**src/rtl/seq_prime_checker_serial_mod.sv**
```systemverilog
// Restoring remainder unit: one dividend bit per cycle, done pulses WIDTH cycles after start.
module serial_mod #(
  parameter int WIDTH = 32
) (
  input  logic             clk,
  input  logic             rst_n,
  input  logic             start,
  input  logic [WIDTH-1:0] dividend,
  input  logic [WIDTH-1:0] divisor,
  output logic             done,
  output logic [WIDTH-1:0] rem
);

  localparam int CW = $clog2(WIDTH + 1);

  logic [WIDTH-1:0] shreg;
  logic [WIDTH-1:0] dvsr;
  logic [WIDTH-1:0] rem_q;
  logic [CW-1:0]    count;
  logic             busy;
  logic [WIDTH:0]   trial;
  logic [WIDTH:0]   diff;
  logic             fits;

  // The partial remainder is always below the divisor, so one extra bit covers the shift.
  always_comb begin
    trial = {rem_q, shreg[WIDTH-1]};
    diff  = trial - {1'b0, dvsr};
    fits  = (trial >= {1'b0, dvsr});
  end

  always_ff @(posedge clk or negedge rst_n) begin
    if (!rst_n) begin
      shreg <= '0;
      dvsr  <= '0;
      rem_q <= '0;
      count <= '0;
      busy  <= 1'b0;
      done  <= 1'b0;
    end else begin
      done <= 1'b0;
      if (start) begin
        shreg <= dividend;
        dvsr  <= divisor;
        rem_q <= '0;
        count <= CW'(WIDTH);
        busy  <= 1'b1;
      end else if (busy) begin
        rem_q <= fits ? diff[WIDTH-1:0] : trial[WIDTH-1:0];
        shreg <= shreg << 1;
        count <= count - CW'(1);
        if (count == CW'(1)) begin
          busy <= 1'b0;
          done <= 1'b1;
        end
      end
    end
  end

  assign rem = rem_q;

endmodule

```
**config.mk**
```make
export PLATFORM = asap7
export DESIGN_NAME = serial_mod
export DESIGN_NICKNAME = d
export VERILOG_FILES = /design/src/rtl/seq_prime_checker_serial_mod.sv
export SDC_FILE = /design/constraint.sdc
export NUM_CORES = 1
export LEC_CHECK = 0
export BUFFER_PORTS_ARGS = -buffer_cell BUFx2_ASAP7_75t_R
export CAP_MARGIN = 20
export CORE_ASPECT_RATIO = 1.4
export CORE_MARGIN = 1
export CORE_UTILIZATION = 40
export CORNER = BC
export DETAILED_ROUTE_END_ITERATION = 10
export SLEW_MARGIN = 20
export SYNTH_ARGS = -nofsm -noshare
export SYNTH_HDL_FRONTEND = slang
export SYNTH_SLANG_ARGS = --single-unit
export TNS_END_PERCENT = 30
```
**constraint.sdc**
```tcl
# times in ps, capacitances in fF
create_clock -name clk -period 740 [get_ports clk]
set_clock_uncertainty 5 [all_clocks]
set_input_delay 37 -clock clk [delete_from_list [all_inputs] [get_ports clk]]
set_output_delay 37 -clock clk [all_outputs]
set_load 0.5 [all_outputs]
```
# Yosys cells after proc, flatten, opt, wreduce, memory -nomap -nowiden

Index checks and enable logic that the tools add are counted.

Register bits after elaboration: 104
Bits of input ports: 67
Output and inout bits: 33

Add/sub/neg operators: 2
Magnitude comparators: 1
Equal/unequal tests: 1
Multiplexer cells: 13
Reductions and logical operators: 1

Operator list:

| cell                                              | number |
|---|---|
| 2-to-1 mux 32 bit                                 | 5 |
| >= comparator 33 x 32 -> 1 bit                    | 1 |
| subtractor 32 bit                                 | 1 |
| 2-to-1 mux 6 bit                                  | 2 |
| == test 6 x 1 -> 1 bit (second input constant)    | 1 |
| 2-to-1 mux 1 bit                                  | 6 |
| subtractor 6 x 1 -> 6 bit (second input constant) | 1 |
| nonzero test 2 bit                                | 1 |

# Logic depth before layout (Yosys ltp)

Gate-level depths: netlist (run 1).

Depth in word-level cells: 4
Mapped depth: 11
Gate-level depth less buffers: 11

# Least setup slack after synthesis (run 1)

Ideal clock, no wire load.

Path type: register to register
From: reg dvsr[0]
To: reg rem_q[22] (netlist: rem[22])
Library setup time: 14.9 ps
Data arrival time: 283.4 ps
Setup slack: 436.7 ps
Cell stages (with the launch flop): 12
Clock period less this slack: 303.3 ps
Path through: DFFASRHQNx1 INVx1 AND2x2 FAx1 MAJx2 MAJx2 AO21x1 AO221x1 AO21x1 XOR2x2 AND4x1 AO221x1

Cells in the longest elaborated chain, start to end: 4
Elaborated cells between the ends (all ways): 5
Those cells by class: add/sub: 1; order compare: 1; mux: 3

RTL lines:

| item                                                                       | line   | source |
|---|---|---|
| from (decl)                                                                | 17     | `logic [WIDTH-1:0] dvsr;` |
| from (signal assigned)                                                     | 44     | `dvsr <= divisor;` |
| subtractor 32 bit / >= comparator 33 x 32 -> 1 bit (equally long branches) | 28, 29 |  |
| 2-to-1 mux 32 bit *                                                        | 49     | `rem_q <= fits ? diff[WIDTH-1:0] : trial[WIDTH-1:0];` |
| 2-to-1 mux 32 bit *                                                        | 48     | `end else if (busy) begin` |
| 2-to-1 mux 32 bit *                                                        | 42     | `if (start) begin` |
| to (signal assigned)                                                       | 49     |  |
| to (decl)                                                                  | 18     | `logic [WIDTH-1:0] rem_q;` |

Mark *: on every way between the ends. The rest lies on a longest branch, timed or not. The select of a mux whose other input is x is not followed.
A chain may end at the register's enable or synchronous reset.

# Worst setup path in the final report (run 1)

From: reg rem_q[3] (netlist: rem[3])
To: reg rem_q[7] (netlist: rem[7])

Cells in the longest elaborated chain, start to end: 4
Elaborated cells between the ends (all ways): 5
Those cells by class: add/sub: 1; order compare: 1; mux: 3

RTL lines:

| item                                                                       | line |
|---|---|
| subtractor 32 bit / >= comparator 33 x 32 -> 1 bit (equally long branches) | 28, 29 |
| 2-to-1 mux 32 bit *                                                        | 49 |
| 2-to-1 mux 32 bit *                                                        | 48 |
| 2-to-1 mux 32 bit *                                                        | 42 |

Marked as above.

==> results of run 1 <==
==> area by class of cell <==
| class | instances | share of cell area |
|---|---|---|
| Sequential cell | 104 | 0.289 |
| Clock inverter | 5 | 0.00502 |
| Tie cell | 104 | 0.0334 |
| Clock buffer | 11 | 0.00855 |
| Tap cell | 146 | 0.0312 |
| Inverter | 79 | 0.0265 |
| Multi-Input combinational cell | 613 | 0.491 |
| Timing Repair Buffer | 210 | 0.115 |
==> registers in the layout (all words and copies together) (netlist names) <==
register / cells
busy: 1
dvsr: 32
done: 1
rem: 32
count: 6
shreg: 32
==> worst paths after layout <==
kind                                startpoint                     to  slack (ps)
max                         rem[3]$_DFFE_PN0P_     rem[7]$_DFFE_PN0P_         340
min                                      rst_n   dvsr[31]$_DFFE_PN0P_           2
max reg2reg                 rem[3]$_DFFE_PN0P_     rem[7]$_DFFE_PN0P_         340
min reg2reg                rem[21]$_DFFE_PN0P_    rem[21]$_DFFE_PN0P_          43
max in group asynchronous                rst_n  shreg[22]$_DFFE_PN0P_         595
min in group clk                   divisor[20]   dvsr[20]$_DFFE_PN0P_           3
==> placed cells by master (no fill, tap or decap), types with 4 or more instances in the layout <==
master	netlist	routed
AND2x2	88	88
AND3x1	24	24
AND4x1	37	37
AO21x1	95	95
AO221x1	29	29
AO22x1	13	13
AO31x2	5	5
AO32x1	12	12
AOI21x1	11	11
BUFx2	32	203
BUFx3	4	6
BUFx4	0	9
DFFASRHQNx1	104	104
INVx1	68	68
INVx2	11	11
MAJx2	10	10
NAND2x1	83	83
NAND3x1	7	7
NOR2x1	24	24
OA211x2	47	47
OA21x2	19	19
OAI21x1	8	8
OAI22x1	4	4
OR2x2	5	5
OR3x1	12	12
OR4x1	4	4
TIEHIx1	1	104
XNOR2x2	50	50
XOR2x2	6	6
==> repair_timing <==
item / 4_1_cts / 5_1_grt
setup buffers: 0 / 0
setup endpoints to repair: 0 / 0
endpoints found under the hold margin: 59 / 5
hold buffers: 98 / 5
==> report_power, final <==
| part | total, uW | switching (uW) | leakage, uW | internal (uW) |
|---|---|---|---|---|
| clock network | 121 | 78.9 | 0.00125 | 42.2 |
| registers | 277 | 53.0 | 0.0117 | 224 |
| logic | 688 | 341 | 0.0624 | 347 |
==> per-stage QoR <==
step	std cells	total power (uW)	setup WS, ps	cell area (sq um)	hold slack, ps
global placement	1151	954	346	127	41.8
detailed placement	1153	959	346	127	42.5
finish	1272	1090	340	136	1.89
floorplan	943	866	437	118	15.1
global route	1272	1130	332	136	0.628
CTS	1267	1090	342	136	0.132
==> kinds of logic (layout without fill, tap and decap cells) <==
family | after synthesis | in the layout | share of synthesized area
xor+xnor | 58 | 58 | 0.0821
fa+ha+maj | 11 | 11 | 0.0133
simple gates | 290 | 290 | 0.236
compound gates | 254 | 254 | 0.258
flops | 104 | 104 | 0.347
other cells | 1 | 104 | 0.000385
buf+inv | 122 | 305 | 0.0636
==> cell usage after synthesis, types with 3 or more instances <==
library cell | number | area, sq um
AND2x2 | 88 | 7.70
AND3x1 | 24 | 2.10
AND4x1 | 37 | 3.78
AO211x2 | 3 | 0.700
AO21x1 | 95 | 8.31
AO221x1 | 29 | 4.23
AO22x1 | 13 | 1.71
AO31x2 | 5 | 1.17
AO32x1 | 12 | 1.40
AOI21x1 | 11 | 1.28
BUFx2 | 32 | 2.33
BUFx3 | 4 | 0.350
BUFx4f | 3 | 0.350
BUFx6f | 4 | 0.583
DFFASRHQNx1 | 104 | 39.4
INVx1 | 68 | 2.97
INVx2 | 11 | 0.642
MAJx2 | 10 | 1.31
NAND2x1 | 83 | 7.26
NAND3x1 | 7 | 1.12
NOR2x1 | 24 | 2.10
NOR3x1 | 3 | 0.481
OA211x2 | 47 | 5.48
OA21x2 | 19 | 1.94
OA31x2 | 3 | 0.656
OAI21x1 | 8 | 0.933
OAI22x1 | 4 | 0.583
OR2x2 | 5 | 0.437
OR3x1 | 12 | 1.05
OR4x1 | 4 | 0.408
XNOR2x2 | 50 | 8.02
XOR2x2 | 6 | 0.962
==> per-layer routing <==
metal	part of all wire	routed length, um	GRT usage
M2	0.36	972	0.194
M3	0.54	1470	0.205
M4	0.075	203	0.0233
M5	0.025	69	0.0219
M6	0.0015	4	0
M7	0	0	0
==> summary.md, run 1 <==
| Metric | Value |
|---|---|
| Status | `finished clean` |
| Final ANT Viol Nets | `0` |
| VDD IR max | `between 2 and 2.5 mV` |
| Nets@finish | `around 1200` |
| Starting Density | `0.406` |
| Slowest stage delay, CP | `70 ps` |
| Chip Height | `21.9 um` |
| Crit start category | `flip-flop` |
| Post_cts resized | `0` |
| Final TNS setup | `0 ps` |
| P_leak | `0.0753 uW` |
| Grt total ovfl | `0` |
| Via count | `about 8900` |
| Arrival time at the worst endpoint | `around 430 ps` |
| Clock transition at the registers of the reported paths | `roughly 25 ps` |
| Register Area | `just under 40 sq um` |
| WL/cell | `between 2 and 2.5 um` |
| Crit path required time | `just under 800 ps` |
| Period utilisation layout | `0.540` |
| H-tree lvl count | `3` |
| Worst Path Buf+Inv | `1` |
| Critical path depth in cells | `10` |
| Via density | `7.03` |
| Die Wd | `16.2 um` |
| Core Region | `~280 sq um` |
| Core Rows | `73` |
| Initial DRC count | `between 200 and 300` |
| Clk Latency, worst-skew pair | `52 ps` |
| Max-capacitance violation count | `0` |
| Relative slew slack | `0.372` |
| Largest net degree at the start of global routing | `64` |
| Diode count | `0` |
| WS Path Type | `flip-flop to flip-flop` |
| Post-Syn Instances | `840` |
| Clk root buf | `BUFx4` |
| Final hold violations | `0` |
| Crit-path leading delay family | `compound AO/OA/AOI/OAI gates` |
| Vias in the first global route | `roughly 8400` |
| R2r worst-path depth | `10` |
| Worst Max-Slew Pin Slew | `201 ps` |
| Synthesized area | `approximately 110 sq um` |
| Peak Freq | `2.50 GHz` |
| First-pass GRT wire length | `4.21 mm` |
| Post-synth cell types | `between 40 and 50` |
| Top FF cell, synth | `DFFASRHQNx1` |
| CTS Buf Count | `9` |
| Final setup fails | `0` |
| Clk buf depth | `2` |
| Power Density | `~8000 nW/um^2` |
| Final Util | `0.487` |
| Critical-path top delay cell | `OAI21x1` |
| DRT Pass-1 Iters | `4` |
| Num ports | `100` |
| Crit-path max FO | `28` |
| Sink Count | `~100` |
| Area growth syn-to-layout | `20.0%` |
| Synthesized flop and latch total | `104` |
| Seq/Total Area, Yosys | `0.347` |
| Setup crit end kind | `flip-flop` |
| Post-synth ARST share | `1.00` |
| CTS tree | `built` |
| Die area | `~360 sq um` |
| Share of cells above drive strength 1 | `0.424` |
| Post-layout min period | `around 400 ps` |
| DR DRC count | `0` |
| YS warnings | `1` |
| Critical-path cell list | `XNOR2x2 -> AND4x1 -> OA31x2 -> OAI21x1 -> AO21x1 -> AND3x1 -> OAI21x1 -> BUFx3 -> AND4x1 -> AO221x1` |
| Post-Route WL | `about 2.7 mm` |
| Total Routing Usage GR | `0.0922` |
| Buffers added on ports | `99` |
| Syn_area_per_cell | `around 0.14 sq um` |
| Unrepaired setup endpoints after global routing | `no` |
| Hold crit path type | `input pin to async pin` |
| Fillers | `about 1500` |
| Max-slew violations | `0` |
| Routability cong. | `0.580` |
| Multi-input logic area | `approximately 67 sq um` |
| Dpl hpwl | `approximately 2 mm` |
Power figures use the tool's default switching activity.
==> run 2: changes to the inputs <==
- clock period: 740 -> 340 ps (I/O delays scaled with it)
==> run 2 against run 1 <==
Compared with the run above: core utilization rose by 2.9 points; cell count rose by 8.6%; via count rose by 5.2%; wire length rose by 6.8%; sequential power rose by 110%; non-clock buffer count rose by 110; global-route usage rose by 0.83 points; cell area rose by 6.0%; clock-buffer cell count did not move; critical path depth did not move; fmax rose by 23%; largest cell class unchanged; highest routed layer is now M5.
==> summary.md, run 2 (same netlist as run 1, synthesis figures left out) <==
| Metric | Value |
|---|---|
| Slack of the worst reg-to-reg path | `16 ps (-324 ps)` |
| Via count | `9405 (+5.2%)` |
| Register Area | `39.4 sq um (unchanged)` |
| Worst Path Buf+Inv | `1 (unchanged)` |
| CTS tree | `built` |
| Largest net degree at the start of global routing | `64 (unchanged)` |
| Die Wd | `16.2 um (unchanged)` |
| Num ports | `100 (unchanged)` |
| WL/cell | `2.10 um (-1.7%)` |
| Commonest non-fill, non-tap cell in the layout | `BUFx2` |
| Dpl hpwl | `2.08 mm (+3.1%)` |
| First-pass GRT wire length | `4.56 mm (+8.4%)` |
| Period utilisation layout | `0.952 (+0.412)` |
| Total Routing Usage GR | `0.100 (+0.00830)` |
| Final hold violations | `0 (unchanged)` |
| DR top layer | `M5` |
| Placed Instances | `1172 (+1.6%)` |
| Setup crit end kind | `flip-flop` |
| Hold crit path type | `input pin to async pin` |
| Final TNS setup | `0 ps (unchanged)` |
| Peak Freq | `3.09 GHz (+23%)` |
| Final ANT Viol Nets | `0 (unchanged)` |
| Post-layout min period | `324 ps (-76.0 ps)` |
| VDD IR max | `4.93 mV (+120%)` |
| Crit-path max FO | `27 (-3.6%)` |
| M4 Wirelength | `222 um (+9.4%)` |
| Wire length on M2 | `1.03 mm (+5.6%)` |
| Routed wl M3 | `1.59 mm (+8.2%)` |
| Fillers | `1564 (+1.2%)` |
| Worst Max-Slew Pin Slew | `130 ps (-70.6 ps)` |
| Critical-path top delay cell | `DFFASRHQNx1` |
| Routability cong. | `0.580 (about the same)` |
| Via density | `6.81 (-3.1%)` |
| Final setup fails | `0 (unchanged)` |
| Critical-path cell list | `XNOR2x2 -> AND4x1 -> OA31x2 -> OAI21x1 -> AO21x1 -> AND3x1 -> OAI21x1 -> BUFx6f -> AND4x1 -> AO221x1` |
| Grt total ovfl | `0 (unchanged)` |
| Clk buf depth | `2 (unchanged)` |
| Sink Count | `104 (unchanged)` |
| P_leak | `0.0808 uW (+7.3%)` |
| Post-Route WL | `2.91 mm (+6.8%)` |
| Chip Height | `21.9 um (unchanged)` |
| Switching power | `1050 uW (+120%)` |
| Buffers added on ports | `99 (unchanged)` |
| Sw Share | `0.429 (-0.00682)` |
| Relative slew slack | `0.593 (+0.221)` |
| H-tree lvl count | `3 (unchanged)` |
| Max-capacitance violation count | `0 (unchanged)` |
| Nets@finish | `1299 (+9.3%)` |
| Final std cells w/o fill | `1382 (+8.6%)` |
| DR DRC count | `0 (unchanged)` |
| Share of cells above drive strength 1 | `0.475 (+0.0513)` |
| CTS Buf Count | `9 (unchanged)` |
| Clock transition at the registers of the reported paths | `24 ps (about the same)` |
| Core Rows | `73 (unchanged)` |
| Arrival time at the worst endpoint | `357 ps (-77 ps)` |
| Crit path required time | `373 ps (-401 ps)` |
| Clk pwr share | `0.112 (about the same)` |
| Total power | `2440 uW (+120%)` |
| Unrepaired setup endpoints after global routing | `no` |
| Clk root buf | `BUFx4` |
| Share of power burned in registers | `0.243 (-0.012)` |
| WS Path Type | `flip-flop to flip-flop` |
| Status | `finished clean` |
| Initial DRC count | `230 (-9.8%)` |
| Power Density | `16900 nW/um^2 (+110%)` |
| Clk Latency, worst-skew pair | `53 ps (about the same)` |
| Vias in the first global route | `9082 (+8.2%)` |
| Max-slew violations | `0 (unchanged)` |
| Multi-input logic area | `67.0 sq um (unchanged)` |
| Crit start category | `flip-flop` |
| Worst hold margin | `2.12 ps (+0.221 ps)` |
| Core Region | `280 sq um (unchanged)` |
| Area growth syn-to-layout | `27.1%` |
| Die area | `357 sq um (unchanged)` |
| Crit-path leading delay family | `compound AO/OA/AOI/OAI gates` |
| Comb power frac | `0.645 (+0.012)` |
| Slowest stage delay, CP | `57 ps (-13 ps)` |
| Starting Density | `0.406 (unchanged)` |
| Diode count | `0 (unchanged)` |
| Postcts setup bufs | `0 (unchanged)` |
| Most frequent cells in the layout | `293 x BUFx2, 104 x DFFASRHQNx1, 104 x TIEHIx1` |
| Int Pwr | `1390 uW (+130%)` |
| DRT Pass-1 Iters | `5 (+1)` |
[run 2: cell count changes in the layout (fill, tap and decap cells not counted), sizes merged]
cell     previous run  this run
BUF               221       331
CKINVDC             1         0
INV                83        84
[run 2: layout make-up]
class,count,area share
Tap cell,146,0.0295
Clock inverter,5,0.00303
Inverter,79,0.0250
Tie cell,104,0.0315
Clock buffer,11,0.00918
Sequential cell,104,0.273
Timing Repair Buffer,320,0.165
Multi-Input combinational cell,613,0.464
[run 2: final timing paths]
path	from	to	cells after the start
max in group asynchronous	rst_n	rem[8]$_DFFE_PN0P_	4
min reg2reg	rem[31]$_DFFE_PN0P_	rem[31]$_DFFE_PN0P_	2
max	rem[3]$_DFFE_PN0P_	rem[10]$_DFFE_PN0P_	10
max reg2reg	rem[3]$_DFFE_PN0P_	rem[10]$_DFFE_PN0P_	10
min	rst_n	dvsr[18]$_DFFE_PN0P_	3
min in group clk	divisor[28]	dvsr[28]$_DFFE_PN0P_	5
[run 2: routing by layer]
| layer | GRT usage | up-vias |
|---|---|---|
| M5 | 0.0250 | 0 |
| M6 | 0 | 0 |
| M3 | 0.229 | 463 |
| M1 | - | 3635 |
| M2 | 0.206 | 5243 |
| M7 | 0 | - |
| M4 | 0.0243 | 64 |
[run 2: per-stage QoR]
stage / util / instance area, sq um / setup WS, ps
2_1_floorplan: - / 118 / 36.7
3_3_place_gp: 0.459 / 129 / 23.7
3_5_place_dp: 0.459 / 129 / 20.5
4_1_cts: 0.516 / 145 / 14.9
5_1_grt: 0.516 / 145 / 7.68
6_report: 0.516 / 145 / 16.2
[run 2: repair_timing]
item,in CTS,in global routing
gates resized for setup,0,0
hold buffers,194,0
hold endpoints to repair,98,0
[run 2: power by group through the flow]
stage	Combinational [uW]	Clock, uW	Sequential, uW
floorplan	1290	0	592
CTS	1570	283	592
global placement	1500	0	604
global route	1640	295	600
finish	1570	274	592
detailed placement	1510	0	603
[run 2: worst register-to-register path: cells and delay by family, from the launching register on]
family / cells / stage delay [ps]
DFF: 1 / 57
and+or+nand+nor: 3 / 90
AOI/OAI and AO/OA: 5 / 103
xor gates and xnor gates: 1 / 30
buffers and inverters: 1 / 24
